===== src/rtl/decoder_pkg.sv =====
// Shared types and the decode function for the streaming binary decoder.
package decoder_pkg;

  // Largest index/vector widths dec_vec can produce; callers truncate to their own width.
  localparam int DEC_MAX_IN_W  = 8;
  localparam int DEC_MAX_OUT_W = 256;

  typedef enum logic [1:0] {
    DEC_ONEHOT   = 2'b00,
    DEC_THERMO   = 2'b01,
    DEC_ONEHOT_N = 2'b10,
    DEC_RSVD     = 2'b11
  } dec_mode_t;

  typedef enum logic [1:0] {
    ST_EMPTY = 2'd0,
    ST_ONE   = 2'd1,
    ST_FULL  = 2'd2
  } buf_state_t;

  // Bits at or above out_w stay zero; an index >= out_w naturally yields the
  // out-of-range patterns (one-hot zeros, thermometer ones, active-low ones).
  function automatic logic [DEC_MAX_OUT_W-1:0] dec_vec(
    input logic [DEC_MAX_IN_W-1:0] a,
    input dec_mode_t               mode,
    input logic                    en,
    input int unsigned             out_w
  );
    logic [DEC_MAX_OUT_W-1:0] y;
    y = '0;
    for (int unsigned i = 0; i < DEC_MAX_OUT_W; i++) begin
      if (i < out_w) begin
        case (mode)
          DEC_ONEHOT:   y[i] = en && (i == 32'(a));
          DEC_THERMO:   y[i] = en && (i <= 32'(a));
          DEC_ONEHOT_N: y[i] = !(en && (i == 32'(a)));
          default:      y[i] = 1'b0;
        endcase
      end
    end
    return y;
  endfunction

endpackage


===== src/rtl/decoder_skid.sv =====
// Two-entry valid/ready skid buffer: output register plus one overflow entry.
module decoder_skid
  import decoder_pkg::*;
#(
  parameter int W = 38
) (
  input  logic         clk,
  input  logic         rst,
  input  logic         in_valid,
  output logic         in_ready,
  input  logic [W-1:0] in_data,
  output logic         out_valid,
  input  logic         out_ready,
  output logic [W-1:0] out_data
);

  buf_state_t   state_q, state_d;
  logic         in_ready_q;
  logic [W-1:0] out_q, out_d;
  logic [W-1:0] skid_q, skid_d;
  logic         accept;
  logic         emit;

  always_comb begin
    // NOTE: every combinational output gets a default first so no path infers a latch.
    state_d = state_q;
    out_d   = out_q;
    skid_d  = skid_q;
    accept  = in_valid && in_ready_q;
    emit    = (state_q != ST_EMPTY) && out_ready;
    case (state_q)
      ST_EMPTY: begin
        if (accept) begin
          state_d = ST_ONE;
          out_d   = in_data;
        end
      end
      ST_ONE: begin
        if (accept && emit) begin
          out_d = in_data;
        end else if (accept) begin
          state_d = ST_FULL;
          skid_d  = in_data;
        end else if (emit) begin
          state_d = ST_EMPTY;
        end
      end
      ST_FULL: begin
        // in_ready is low here, so only the drain of the skid entry can happen.
        if (emit) begin
          state_d = ST_ONE;
          out_d   = skid_q;
        end
      end
      default: state_d = ST_EMPTY;
    endcase
  end

  always_ff @(posedge clk) begin
    // NOTE: state uses non-blocking assignments; the data entries are reset too so
    // nothing stale survives a reset taken while the buffer is full.
    if (!rst) begin
      state_q    <= ST_EMPTY;
      in_ready_q <= 1'b1;
      out_q      <= '0;
      skid_q     <= '0;
    end else begin
      state_q    <= state_d;
      in_ready_q <= (state_d != ST_FULL);
      out_q      <= out_d;
      skid_q     <= skid_d;
    end
  end

  assign in_ready  = in_ready_q;
  assign out_valid = (state_q != ST_EMPTY);
  assign out_data  = out_q;

endmodule


===== src/rtl/decoder_stream.sv =====
// Pipelined binary decoder over valid/ready: decodes at accept time, buffers
// the result in a skid buffer and counts accepted transactions.
module decoder_stream
  import decoder_pkg::*;
#(
  parameter int IN_W    = 5,
  parameter int OUT_W   = 2**IN_W,
  parameter int COUNT_W = 16
) (
  input  logic               clk,
  input  logic               rst,
  input  logic               in_valid,
  output logic               in_ready,
  input  logic [IN_W-1:0]    in_a,
  input  logic [1:0]         in_mode,
  input  logic               in_en,
  output logic               out_valid,
  input  logic               out_ready,
  output logic [OUT_W-1:0]   out_y,
  output logic [IN_W-1:0]    out_a,
  output logic               out_oor,
  output logic [COUNT_W-1:0] txn_count
);

  localparam int PAY_W = OUT_W + IN_W + 1;

  logic [OUT_W-1:0]   dec_y;
  logic               dec_oor;
  logic [PAY_W-1:0]   pay_out;
  logic               accept;
  logic [COUNT_W-1:0] txn_count_q, txn_count_d;

  always_comb begin
    dec_y   = OUT_W'(dec_vec(DEC_MAX_IN_W'(in_a), dec_mode_t'(in_mode), in_en, OUT_W));
    dec_oor = (32'(in_a) >= 32'(OUT_W));
  end

  decoder_skid #(
    .W (PAY_W)
  ) u_skid (
    .clk       (clk),
    .rst       (rst),
    .in_valid  (in_valid),
    .in_ready  (in_ready),
    .in_data   ({dec_oor, in_a, dec_y}),
    .out_valid (out_valid),
    .out_ready (out_ready),
    .out_data  (pay_out)
  );

  assign {out_oor, out_a, out_y} = pay_out;

  // Wraps naturally at 2**COUNT_W.
  assign accept      = in_valid && in_ready;
  assign txn_count_d = accept ? txn_count_q + COUNT_W'(1) : txn_count_q;

  always_ff @(posedge clk) begin
    if (!rst) txn_count_q <= '0;
    else      txn_count_q <= txn_count_d;
  end

  assign txn_count = txn_count_q;

endmodule


===== config.mk =====
export PLATFORM = asap7
export DESIGN_NAME = decoder_stream
export DESIGN_NICKNAME = d
export VERILOG_FILES = /design/src/rtl/decoder_pkg.sv /design/src/rtl/decoder_skid.sv /design/src/rtl/decoder_stream.sv
export SDC_FILE = /design/constraint.sdc
export NUM_CORES = 1
export LEC_CHECK = 0
export BUFFER_PORTS_ARGS = -buffer_cell BUFx2_ASAP7_75t_R
export CAP_MARGIN = 20
export CELL_PAD_IN_SITES_DETAIL_PLACEMENT = 1
export CELL_PAD_IN_SITES_GLOBAL_PLACEMENT = 2
export CORE_ASPECT_RATIO = 0.75
export CORE_UTILIZATION = 40
export CORNER = WC
export DETAILED_ROUTE_END_ITERATION = 16
export PLACE_DENSITY_LB_ADDON = 0.1
export REMOVE_ABC_BUFFERS = 1
export SYNTH_ARGS = -nofsm -noshare
export SYNTH_HDL_FRONTEND = slang
export SYNTH_HIERARCHICAL = 1
export SYNTH_MINIMUM_KEEP_SIZE = 0
export SYNTH_SLANG_ARGS = --single-unit

===== constraint.sdc =====
# times in ps, capacitances in fF
create_clock -name clk -period 1262 [get_ports clk]
set_input_delay 0 -clock clk [delete_from_list [all_inputs] [get_ports clk]]
set_output_delay 0 -clock clk [all_outputs]
set_load 0.5 [all_outputs]

; Word level (Yosys, flattened, before mapping)
; Cells that the tools add are included.
[totals]
wordCells = 224
inputBits = 12
reg_bits = 94
out_inout_bits = 56
[classes]
magnitude_cmp = 31
n_mux = 42
eq_ne = 39
addsub = 1
bitwise_logic = 1
reduce_logical = 105
[op_table]
columns = op, n
row1 = $mux W38, 3
row2 = $pmux W38 S3, 1
row3 = $pmux W1 S3, 32
row4 = $eq A5 B5 Y1 const A, 16
row5 = $le A5 B5 Y1 const A, 16
row6 = $logic_and A1 B1 Y1, 66
row7 = $eq A4 B5 Y1 const A, 8
row8 = $le A4 B5 Y1 const A, 8
row9 = $logic_not A1 Y1, 32
row10 = $eq A3 B5 Y1 const A, 4
row11 = $le A3 B5 Y1 const A, 4
row12 = $add A16 B1 Y16 const B, 1
row13 = $eq A2 B5 Y1 const A, 2
row14 = $le A2 B5 Y1 const A, 2
row15 = $mux W2, 5
row16 = $pmux W2 S3, 1
row17 = $eq A1 B5 Y1 const A, 1
row18 = $le A1 B5 Y1 const A, 1
row19 = $logic_not A5 Y1, 1
row20 = $eq A2 B1 Y1 const B, 2
row21 = $eq A2 B2 Y1 const B, 2
row22 = $logic_not A2 Y1, 2
row23 = $ne A2 B1 Y1 const B, 2
row24 = $ne A2 B2 Y1 const B, 2
row25 = 5 further kinds, 5

; Longest topological paths before layout
; Gate-level depths: netlist (run 1).
[depth]
ltp_word = 7
ltp_mapped = 10
ltp_nobuf = 8

; Cells and area by module
; The synthesis (run 1) kept the hierarchy.
[by_module_without_submodules]
columns = module, seq_area_each_um2, area_per_inst_um2, cells_per_inst, n_inst
row1 = decoder_skid, 23.036, 57.241, 485, 1
row2 = decoder_stream, 4.666, 27.644, 255, 1

; Least setup slack after synthesis (run 1)
; Ideal clock, no wire load.
[synth_path]
kind = register to register
start = register txn_count_q[1] (netlist: txn_count[1])
end = register txn_count_q[14] (netlist: txn_count[14])
required_time_ps = 1232.9
path_stages_with_launch = 6
arrival_time_ps = 388.4
setup_ps = 29.1
path_slack_ps = 844.5
n_path_buf = 0
period_less_slack_ps = 417.5
cell_sequence = DFFHQNx1 > OR5x1 > OR4x1 > OR5x1 > NAND2x1 > AND3x2
[synth_between]
elab_chain_len = 1
[synth_rtl]
columns = element, line_no
row1 = "start, declared", decoder_stream.sv:31  ; logic [COUNT_W-1:0] txn_count_q, txn_count_d;
row2 = "start signal, assigned", decoder_stream.sv:59  ; else txn_count_q <= txn_count_d;
row3 = $add A16 B1 Y16, decoder_stream.sv:55  ; assign txn_count_d = accept ? txn_count_q + COUNT_W'(1) : txn_count_q;
; Every way passes these cells.
; A chain may end at the register's enable or synchronous reset.

; Worst setup path in the final report (run 1)
[layout_path]
start = register u_skid.state_q[0]
end = register u_skid.out_q[32] (netlist: u_skid/out_data[32])
[layout_between]
elab_chain_len = 5
elab_cells_between_ends = 12
cone_classes = 5 x eq/ne / 1 x mux / 6 x reduce/logical
[layout_rtl]
columns = element, line_no
row1 = "start, declared", decoder_skid.sv:17  ; buf_state_t state_q, state_d;
row2 = "start signal, assigned", decoder_skid.sv:68  ; state_q <= state_d;
row3 = $reduce_bool A2 Y1, decoder_skid.sv:30  ; emit = (state_q != ST_EMPTY) && out_ready;
row4 = $logic_and A1 B1 Y1, decoder_skid.sv:30
row5 = $logic_and A1 B1 Y1, decoder_skid.sv:39  ; if (accept && emit) begin
row6 = $ne A2 B1 Y1 (no line), -
row7 = $reduce_and A4 Y1 (no line), -
row8 = "end signal, assigned", decoder_skid.sv:70  ; out_q <= out_d;
row9 = "end, declared", decoder_skid.sv:19  ; logic [W-1:0] out_q, out_d;
; Parallel ways exist; a longest one is shown, timed or not.

==> results of run 1 <==
-- flip-flops by register name, summed over array words and instances, names as in the netlist --
name	flops
u_skid/out_data	38
u_skid/skid_q	38
txn_count	16
u_skid/state_q	2
u_skid/in_ready	1
-- path summary, 6_finish.rpt --
check / start / to / slack, ps / depth (start not counted)
setup / recovery: u_skid/state_q[0] / u_skid/out_data[32] / 588 / 5
hold / removal: in_a[3] / u_skid/skid_q[35] / 9 / 2
setup reg to reg: u_skid/state_q[0] / u_skid/out_data[32] / 588 / 5
hold reg to reg: txn_count[14] / txn_count[14] / 106 / 2
-- Yosys cell counts, drive strengths merged, types with 6 or more instances --
library cell / instances
AND4: 43
AND2: 22
AND3: 34
XNOR2: 21
BUF: 103
OAI21: 7
OA211: 81
AO221: 6
OR4: 15
AO21: 93
NAND2: 55
DFFHQN: 95
NOR2: 9
INV: 104
OR3: 17
OA21: 6
-- cell families (layout without fill, tap and decap cells) --
| kind of cell | Yosys count | count (layout) | share of synthesized area (%) |
|---|---|---|---|
| other | 1 | 2 | 0.0515 |
| buffers and inverters | 207 | 208 | 14.7 |
| AO/OA/AOI/OAI | 208 | 208 | 25.6 |
| XOR/XNOR | 21 | 21 | 3.98 |
| flip-flops | 95 | 95 | 32.6 |
| AND/OR/NAND/NOR | 208 | 208 | 23.0 |
-- cell type report --
| type | count | area (µm²) |
|---|---|---|
| fill | 1355 | 120 |
| multi-input combinational | 437 | 44.7 |
| sequential | 95 | 27.7 |
| timing repair buffer | 88 | 6.50 |
| inverter | 104 | 4.58 |
| tap | 92 | 2.68 |
| clock buffer | 14 | 1.82 |
| clock inverter | 2 | 0.423 |
| tie | 2 | 0.0875 |
-- timing repair --
item,4_1_cts,5_1_grt
setup buffers,0,0
hold buffers,13,2
resized for setup,0,0
hold endpoints to repair,11,4
-- metal layers --
metal / GRT usage [%] / up-vias / share of wire (%)
M7: 0 / - / 0
M6: 0 / 0 / 0
M5: 2.20 / 0 / 2.4
M4: 1.90 / 54 / 5.0
M3: 16.2 / 259 / 46
M2: 21.3 / 3585 / 47
M1: - / 2509 / -
-- where the power goes --
part	switching, mW	total [mW]	leakage (nW)	internal, mW
clock	0.0246	0.0467	36.2	0.0221
sequential	0.00235	0.0771	249	0.0745
combinational	0.0149	0.0298	833	0.0141
-- metrics by stage --
step           power [mW]  utilization [%]  cells  hold WS (ps)
2_1_floorplan       0.101                -    638         -5.16
3_3_place_gp        0.109             40.8    803          34.9
3_5_place_dp        0.109             40.8    803          36.5
4_1_cts             0.155             42.4    832          2.57
5_1_grt             0.158             42.4    834          4.56
6_report            0.154             42.4    834          8.73
==> out/summary.txt, run 1 <==
crit-path cells - NOR2x1 -> OR4x1 -> NAND2x1 -> BUFx2 -> AO21x1
die outline height - 14.6 µm
Slowest cell on crit path - DFFHQNx2
peak supply drop - 543 µV
Mean Syn Cell Area - 0.115 µm²
largest net degree at the start of global routing - 79
Initial DRT Pass Iterations - 4
CP Capture Type - register
MaxCap Viol Count - 0
unrepaired setup endpoints after global routing - no
starting density of the core - 40.7%
most frequent cells in the layout - INVx1 (102), DFFHQNx1 (94), AO21x1 (93)
grt ovf - 0
gp weighted congestion - 0.558
worst setup path class - reg -> reg
M2 wire length - 899 µm
worst-skew pair later-pin latency - 99 ps
critical path's top delay family - simple AND/OR/NAND/NOR gates
PortBufs - 67
status - finished, final reports clean
Worst setup SP type - register
core footprint - 209 µm²
Total Die Area - 275 µm²
share of cells above drive strength 1 - 33.0%
CTS tree - done
ys async rst share - 0%
PD cells - 1740 mW/mm²
Reg clk slew, reported paths - 46 ps
final instance area - 88.5 µm²
Leak - 1120 nW
clock skew - 7.46 ps
Synth cell types - 33
first-pass GRT wire length - 3.08 mm
register bit total from synthesis - 95
Placed Area - 85.2 µm²
slowest cell delay on critical path - 207 ps
Post-Syn Area - 84.9 µm²
Slew Limit Fails - 0
dominant synthesized flop cell - DFFHQNx1
M3 wire len - 890 µm
Worst Path Arrival - 752 ps
final net count - 749
Top Ports - 68
top cell type's share of synthesized area - 32.6%
Final ANT Viol Nets - 0
clock sink count - 95
CTS root buffer - BUFx4
ANT cells - 0
Synth Instances - 740
Tmin final - 674 ps
Max Fclk - 1.48 GHz
Max FO, Critical Path - 44
Synth area leader - DFFHQNx1
Tightest Pin Transition - 280 ps
drt total wl - 1.93 mm
via total after detailed routing - 6407
placed wire-length estimate - 1.22 mm
DR vias/cell - 7.68
min-delay worst type - in -> reg
Synth Warn # - 33
Setup Slack @ Placement - 599 ps
fin crit share - 53.4%
# DRC - 0
top cells by area, synth - DFFHQNx1 (33%), OA211x2 (11%), AO21x1 (9.6%)
# rows - 46
vias in the first global route - 6039
worst setup margin - 588 ps
CTS Buf Count - 9
sequential fraction of the synthesis area - 32.6%
wire per inst - 2.32 µm
Layout area overhead - 4.28%
Final Hold Vio Count - 0
normalized max-slew margin - 12.5%
final setup fails - 0
Die X - 18.8 µm
Worst Path Required - 1340 ps
total negative slack - 0 ps
CTS Buffer Depth - 2
Total GRT Usage - 8.57%
DR WL M4 - 96 µm
Initial DRC Count - 150
most common cell after layout, fill and taps aside - INVx1
Buf/Inv on CP - 1
H-tree depth - 3
Power figures use the tool's default switching activity.
==> run 2: changes to the inputs <==
--- a/config.mk
+++ b/config.mk
@@ -5,12 +5,13 @@
 export SDC_FILE = /design/constraint.sdc
 export NUM_CORES = 1
 export LEC_CHECK = 0
+export ABC_AREA = 1
 export BUFFER_PORTS_ARGS = -buffer_cell BUFx2_ASAP7_75t_R
 export CAP_MARGIN = 20
 export CELL_PAD_IN_SITES_DETAIL_PLACEMENT = 1
 export CELL_PAD_IN_SITES_GLOBAL_PLACEMENT = 2
 export CORE_ASPECT_RATIO = 0.75
-export CORE_UTILIZATION = 40
+export CORE_UTILIZATION = 35
 export CORNER = WC
 export DETAILED_ROUTE_END_ITERATION = 16
 export PLACE_DENSITY_LB_ADDON = 0.1
==> constraint.sdc (replaced) <==
# times in ps, capacitances in fF
create_clock -name clk -period 560 [get_ports clk]
set_input_delay 0 -clock clk [delete_from_list [all_inputs] [get_ports clk]]
set_output_delay 0 -clock clk [all_outputs]
set_load 0.5 [all_outputs]
==> out/summary.txt, run 2 <==
Initial DRC Count - 85 (-43%)
most frequent cells in the layout - OAI21x1 (163), INVx1 (119), BUFx2 (96)
dominant synthesized flop cell - DFFHQNx1
CTS Buf Count - 9 (unchanged)
worst setup path class - reg -> reg
CTS tree - done
Final ANT Viol Nets - 0 (unchanged)
Layout area overhead - 6.88%
Die X - 21.5 µm (+14%)
hold_ws - 5.43 ps (-3.29 ps)
CP Capture Type - register
# DRC - 0 (unchanged)
starting density of the core - 35.9% (-4.8 points)
Synth Warn # - 33 (unchanged)
grt ovf - 0 (unchanged)
most frequent cell on the critical path - OAI21x1
die outline height - 16.7 µm (+14%)
M3 wire len - 1.07 mm (+20%)
peak supply drop - 1190 µV (+120%)
drt total wl - 2.33 mm (+20%)
Post-synth top cells - OAI21x1 (163), INVx1 (120), DFFHQNx1 (95)
critical path's top delay family - buffers and inverters
ys async rst share - 0% (unchanged)
slowest cell delay on critical path - 116 ps (-91 ps)
via total after detailed routing - 7248 (+13%)
M2 wire length - 1.09 mm (+22%)
Worst setup SP type - register
Worst Path Arrival - 520 ps (-233 ps)
largest net degree at the start of global routing - 40 (-49%)
most common cell after layout, fill and taps aside - OAI21x1
worst-skew pair later-pin latency - 100 ps (about the same)
Slowest cell on crit path - BUFx3
first-pass GRT wire length - 3.72 mm (+21%)
crit-path cells - INVx2 -> BUFx3 -> OAI21x1 -> OAI21x1 -> NAND2x1 -> AOI21x1
PortBufs - 67 (unchanged)
Slew Limit Fails - 0 (unchanged)
clock sink count - 95 (unchanged)
sequential fraction of the synthesis area - 27.6% (-5.0 points)
Buf/Inv on CP - 2 (+1)
top-count cell post-synth - OAI21x1
wire per inst - 2.32 µm (+0.16%)
DR vias/cell - 7.23 (-5.8%)
Final Hold Vio Count - 0 (unchanged)
Leak - 1200 nW (+7.2%)
PnR Total Power - 0.357 mW (+130%)
MaxCap Viol Count - 0 (unchanged)
Tightest Pin Transition - 272 ps (-8.00 ps)
min-delay worst type - in -> reg
status - finished, final reports clean
Mean Syn Cell Area - 0.120 µm² (+4.4%)
Post-Syn Area - 100 µm² (+18%)
Max FO, Critical Path - 29 (-34%)
Synth Instances - 837 (+13%)
placed wire-length estimate - 1.64 mm (+34%)
top cells by area, synth - DFFHQNx1 (28%), OAI21x1 (19%), AOI21x1 (10%)
core footprint - 279 µm² (+34%)
# rows - 53 (+15%)
gp weighted congestion - 0.577 (+3.4%)
Max Fclk - 2.24 GHz (+51%)
Synth area leader - DFFHQNx1
share of cells above drive strength 1 - 21.2% (-12 points)
H-tree depth - 3 (unchanged)
vias in the first global route - 7215 (+19%)
unrepaired setup endpoints after global routing - no
fin crit share - 79.6% (+26 points)
Total GRT Usage - 8.13% (-0.44 points)
final setup fails - 0 (unchanged)
register bit total from synthesis - 95 (unchanged)
Tmin final - 446 ps (-229 ps)
Worst Path Required - 634 ps (-706 ps)
CTS Buffer Depth - 2 (unchanged)
top cell type's share of synthesized area - 27.6% (-5.0 points)
CTS root buffer - BUFx4
ANT cells - 0 (unchanged)
clock skew - 7.57 ps (+0.105 ps)
Top Ports - 68 (unchanged)
final net count - 903 (+21%)
Synth cell types - 32 (-3.0%)
DR WL M4 - 101 µm (+5.2%)
Total Die Area - 359 µm² (+30%)
Initial DRT Pass Iterations - 5 (+1)
normalized max-slew margin - 15.0% (+2.5 points)
Top Metal Used - M5
Reg clk slew, reported paths - 43 ps (-3 ps)
PD cells - 3330 mW/mm² (+92%)
[run 2: per-layer routing]
metal | vias up | GRT usage (%)
M2 | 4132 | 20.2
M4 | 63 | 2.09
M1 | 2842 | -
M5 | 0 | 1.87
M6 | 0 | 0
M3 | 211 | 15.5
M7 | - | 0
[run 2: final cells by class]
type,count,area (µm²)
Tap cell,106,3.09
Clock buffer,15,1.57
Inverter,134,6.17
Timing Repair Buffer,102,7.77
Fill cell,1747,172
Multi-Input combinational cell,547,60.6
Tie cell,2,0.0875
Sequential cell,95,27.7
Clock inverter,1,0.117
[run 2: worst paths after layout]
kind	from	to	slack (ps)	depth (start not counted)
hold reg to reg	txn_count[9]	txn_count[9]	88	1
setup / recovery	u_skid/state_q[0]	u_skid/out_data[29]	114	6
setup reg to reg	u_skid/state_q[0]	u_skid/out_data[29]	114	6
hold / removal	in_mode[1]	u_skid/skid_q[31]	5	5
[run 2: through the flow]
stage / cell area [µm²] / setup TNS, ps / utilization, % / setup slack (ps) / std cells
2_1_floorplan: 94.5 / -36698 / - / -638 / 778
3_3_place_gp: 104 / 0 / 37.4 / 126 / 970
3_5_place_dp: 104 / 0 / 37.4 / 118 / 970
4_1_cts: 107 / 0 / 38.4 / 113 / 1001
5_1_grt: 107 / 0 / 38.4 / 92.0 / 1002
6_report: 107 / 0 / 38.4 / 114 / 1002
[run 2: power breakdown]
part,internal [mW],switching [mW]
logic,0.0289,0.0655
registers,0.166,0.00265
clock network,0.0387,0.0539
total,0.234,0.122
[run 2: cells by family after synthesis]
family / synth area share (%)
compound gates: 33.8
simple gates: 26.7
buf+inv: 11.9
flops: 27.6
other cells: 0.0436
[run 2: what timing repair did]
item	CTS	global route
hold buffers	15	1
setup buffers	0	0
resized for setup	0	0
hold endpoints to repair	53	1
[run 2: tightest hold or removal path, delay by kind of cell]
kind / cells / cell delay [ps]
AOI/OAI and AO/OA: 2 / 52
and+or+nand+nor: 2 / 47
buffers and inverters: 1 / 30
==> run 3: changes to the inputs <==
==> constraint.sdc (replaced) <==
# times in ps, capacitances in fF
create_clock -name clk -period 400 [get_ports clk]
set_input_delay 0 -clock clk [delete_from_list [all_inputs] [get_ports clk]]
set_output_delay 0 -clock clk [all_outputs]
set_load 0.5 [all_outputs]
==> out/summary.txt, run 3 (same netlist as run 2, synthesis figures left out) <==
final setup fails - 0 (unchanged)
CTS root buffer - BUFx4
gp weighted congestion - 0.577 (about the same)
Slew Limit Fails - 0 (unchanged)
Net Sw Frac - 33.1% (-1.1 points)
Top Ports - 68 (unchanged)
Initial DRC Count - 74 (-13%)
ANT cells - 0 (unchanged)
starting density of the core - 35.9% (unchanged)
final net count - 934 (+3.4%)
Flop pwr share - 45.5% (-1.8 points)
Final ANT Viol Nets - 0 (unchanged)
worst setup path class - reg -> reg
M2 wire length - 1.12 mm (+2.6%)
Tmin final - 386 ps (-59.6 ps)
Final Hold Vio Count - 0 (unchanged)
clock sink count - 95 (unchanged)
Worst Path Arrival - 462 ps (-58 ps)
Layout area overhead - 9.80%
core footprint - 279 µm² (unchanged)
M3 wire len - 1.13 mm (+5.8%)
Clock power frac - 27.6% (+1.7 points)
CP Capture Type - register
fin crit share - 96.5% (+17 points)
Worst setup SP type - register
PD cells - 4720 mW/mm² (+42%)
Max FO, Critical Path - 19 (-34%)
Placed Area - 107 µm² (+2.9%)
drt total wl - 2.44 mm (+4.9%)
status - finished, final reports clean
die outline height - 16.7 µm (unchanged)
Reg clk slew, reported paths - 41 ps (-2 ps)
placed wire-length estimate - 1.85 mm (+13%)
# DRC - 0 (unchanged)
final instance area - 110 µm² (+2.7%)
Pint - 0.346 mW (+48%)
via total after detailed routing - 7357 (+1.5%)
Initial DRT Pass Iterations - 4 (-1)
Leak - 1260 nW (+5.4%)
Net Sw Power - 0.172 mW (+41%)
unrepaired setup endpoints after global routing - no
Die X - 21.5 µm (unchanged)
Max Fclk - 2.59 GHz (+15%)
peak supply drop - 2470 µV (+110%)
Worst Path Required - 476 ps (-158 ps)
MaxCap Viol Count - 0 (unchanged)
worst-skew pair later-pin latency - 98 ps (about the same)
normalized max-slew margin - 38.0% (+23 points)
DR WL M4 - 123 µm (+22%)
Tightest Pin Transition - 198 ps (-73.6 ps)
most common cell after layout, fill and taps aside - OAI21x1
Comb pwr share - 27.0% (+0.3 points)
DR vias/cell - 7.12 (-1.5%)
Total Die Area - 359 µm² (unchanged)
Final Non-Filler Cells - 1033 (+3.1%)
wire per inst - 2.36 µm (+1.7%)
CTS Buffer Depth - 2 (unchanged)
clock skew - 6.18 ps (-1.38 ps)
Total GRT Usage - 8.49% (+0.36 points)
most frequent cells in the layout - OAI21x1 (163), INVx1 (119), BUFx2 (117)
H-tree depth - 3 (unchanged)
share of cells above drive strength 1 - 23.8% (+2.6 points)
R2R setup slack - 14 ps (-100 ps)
PortBufs - 67 (unchanged)
# rows - 53 (unchanged)
CTS tree - done
min-delay worst type - in -> reg
grt ovf - 0 (unchanged)
CTS Buf Count - 9 (unchanged)
largest net degree at the start of global routing - 38 (-5.0%)
vias in the first global route - 7249 (+0.47%)
first-pass GRT wire length - 3.85 mm (+3.5%)
placed cell count - 1005 (+3.6%)
## run 3: per-layer routing
layer | vias to the layer above | part of all wire, % | track usage [%]
M4 | 61 | 5.0 | 2.05
M6 | 0 | 0 | 0
M2 | 4145 | 46 | 21.4
M1 | 2904 | - | -
M3 | 247 | 46 | 16.1
M5 | 0 | 2.6 | 1.84
M7 | - | 0 | 0
## run 3: path summary, 6_finish.rpt
kind              cells after the start                  end         startpoint
setup / recovery                      6  u_skid/out_data[36]  u_skid/state_q[1]
setup reg to reg                      6  u_skid/out_data[36]  u_skid/state_q[1]
hold / removal                        6    u_skid/state_q[1]          out_ready
hold reg to reg                       1         txn_count[9]       txn_count[9]
## run 3: cell type report
| cell class | count | area (µm²) |
|---|---|---|
| Sequential cell | 95 | 27.7 |
| Tie cell | 2 | 0.0875 |
| Tap cell | 106 | 3.09 |
| Multi-Input combinational cell | 547 | 60.6 |
| Clock buffer | 16 | 1.92 |
| Timing Repair Buffer | 133 | 10.5 |
| Fill cell | 1790 | 169 |
| Inverter | 134 | 6.17 |
## run 3: through the flow
| stage | TNS [ps] | utilization, % | power [mW] | hold WS (ps) | setup slack [ps] |
|---|---|---|---|---|---|
| 2_1_floorplan | -49338 | - | 0.349 | 0.540 | -798 |
| 3_3_place_gp | 0 | 38.5 | 0.385 | 70.0 | 14.4 |
| 3_5_place_dp | 0 | 38.5 | 0.386 | 70.0 | 10.3 |
| 4_1_cts | 0 | 39.4 | 0.524 | 0.742 | 11.6 |
| 5_1_grt | 0 | 39.5 | 0.538 | 1.03 | 2.66 |
| 6_report | 0 | 39.5 | 0.519 | 4.31 | 13.9 |
## run 3: power groups by stage
stage | clock network (mW) | registers, mW | logic, mW
after global routing | 0.153 | 0.236 | 0.149
after global placement | 0 | 0.246 | 0.139
after CTS | 0.146 | 0.236 | 0.141
final | 0.143 | 0.236 | 0.140
after floorplan | 0 | 0.247 | 0.102
after detailed placement | 0 | 0.246 | 0.140
## run 3: repair_timing
action	4_1_cts	5_1_grt
setup buffers	0	3
setup endpoints to repair	0	11
hold endpoints to repair	50	0
gates resized for setup	0	0
hold buffers	9	0
## run 3: critical path, stage by stage, from the launching register on
cell      delay (ps)
DFFHQNx3         138
AOI21x1           55
INVx2             20
NAND2x1           32
BUFx6f            50
OAI21x1           29
AOI21x1           22
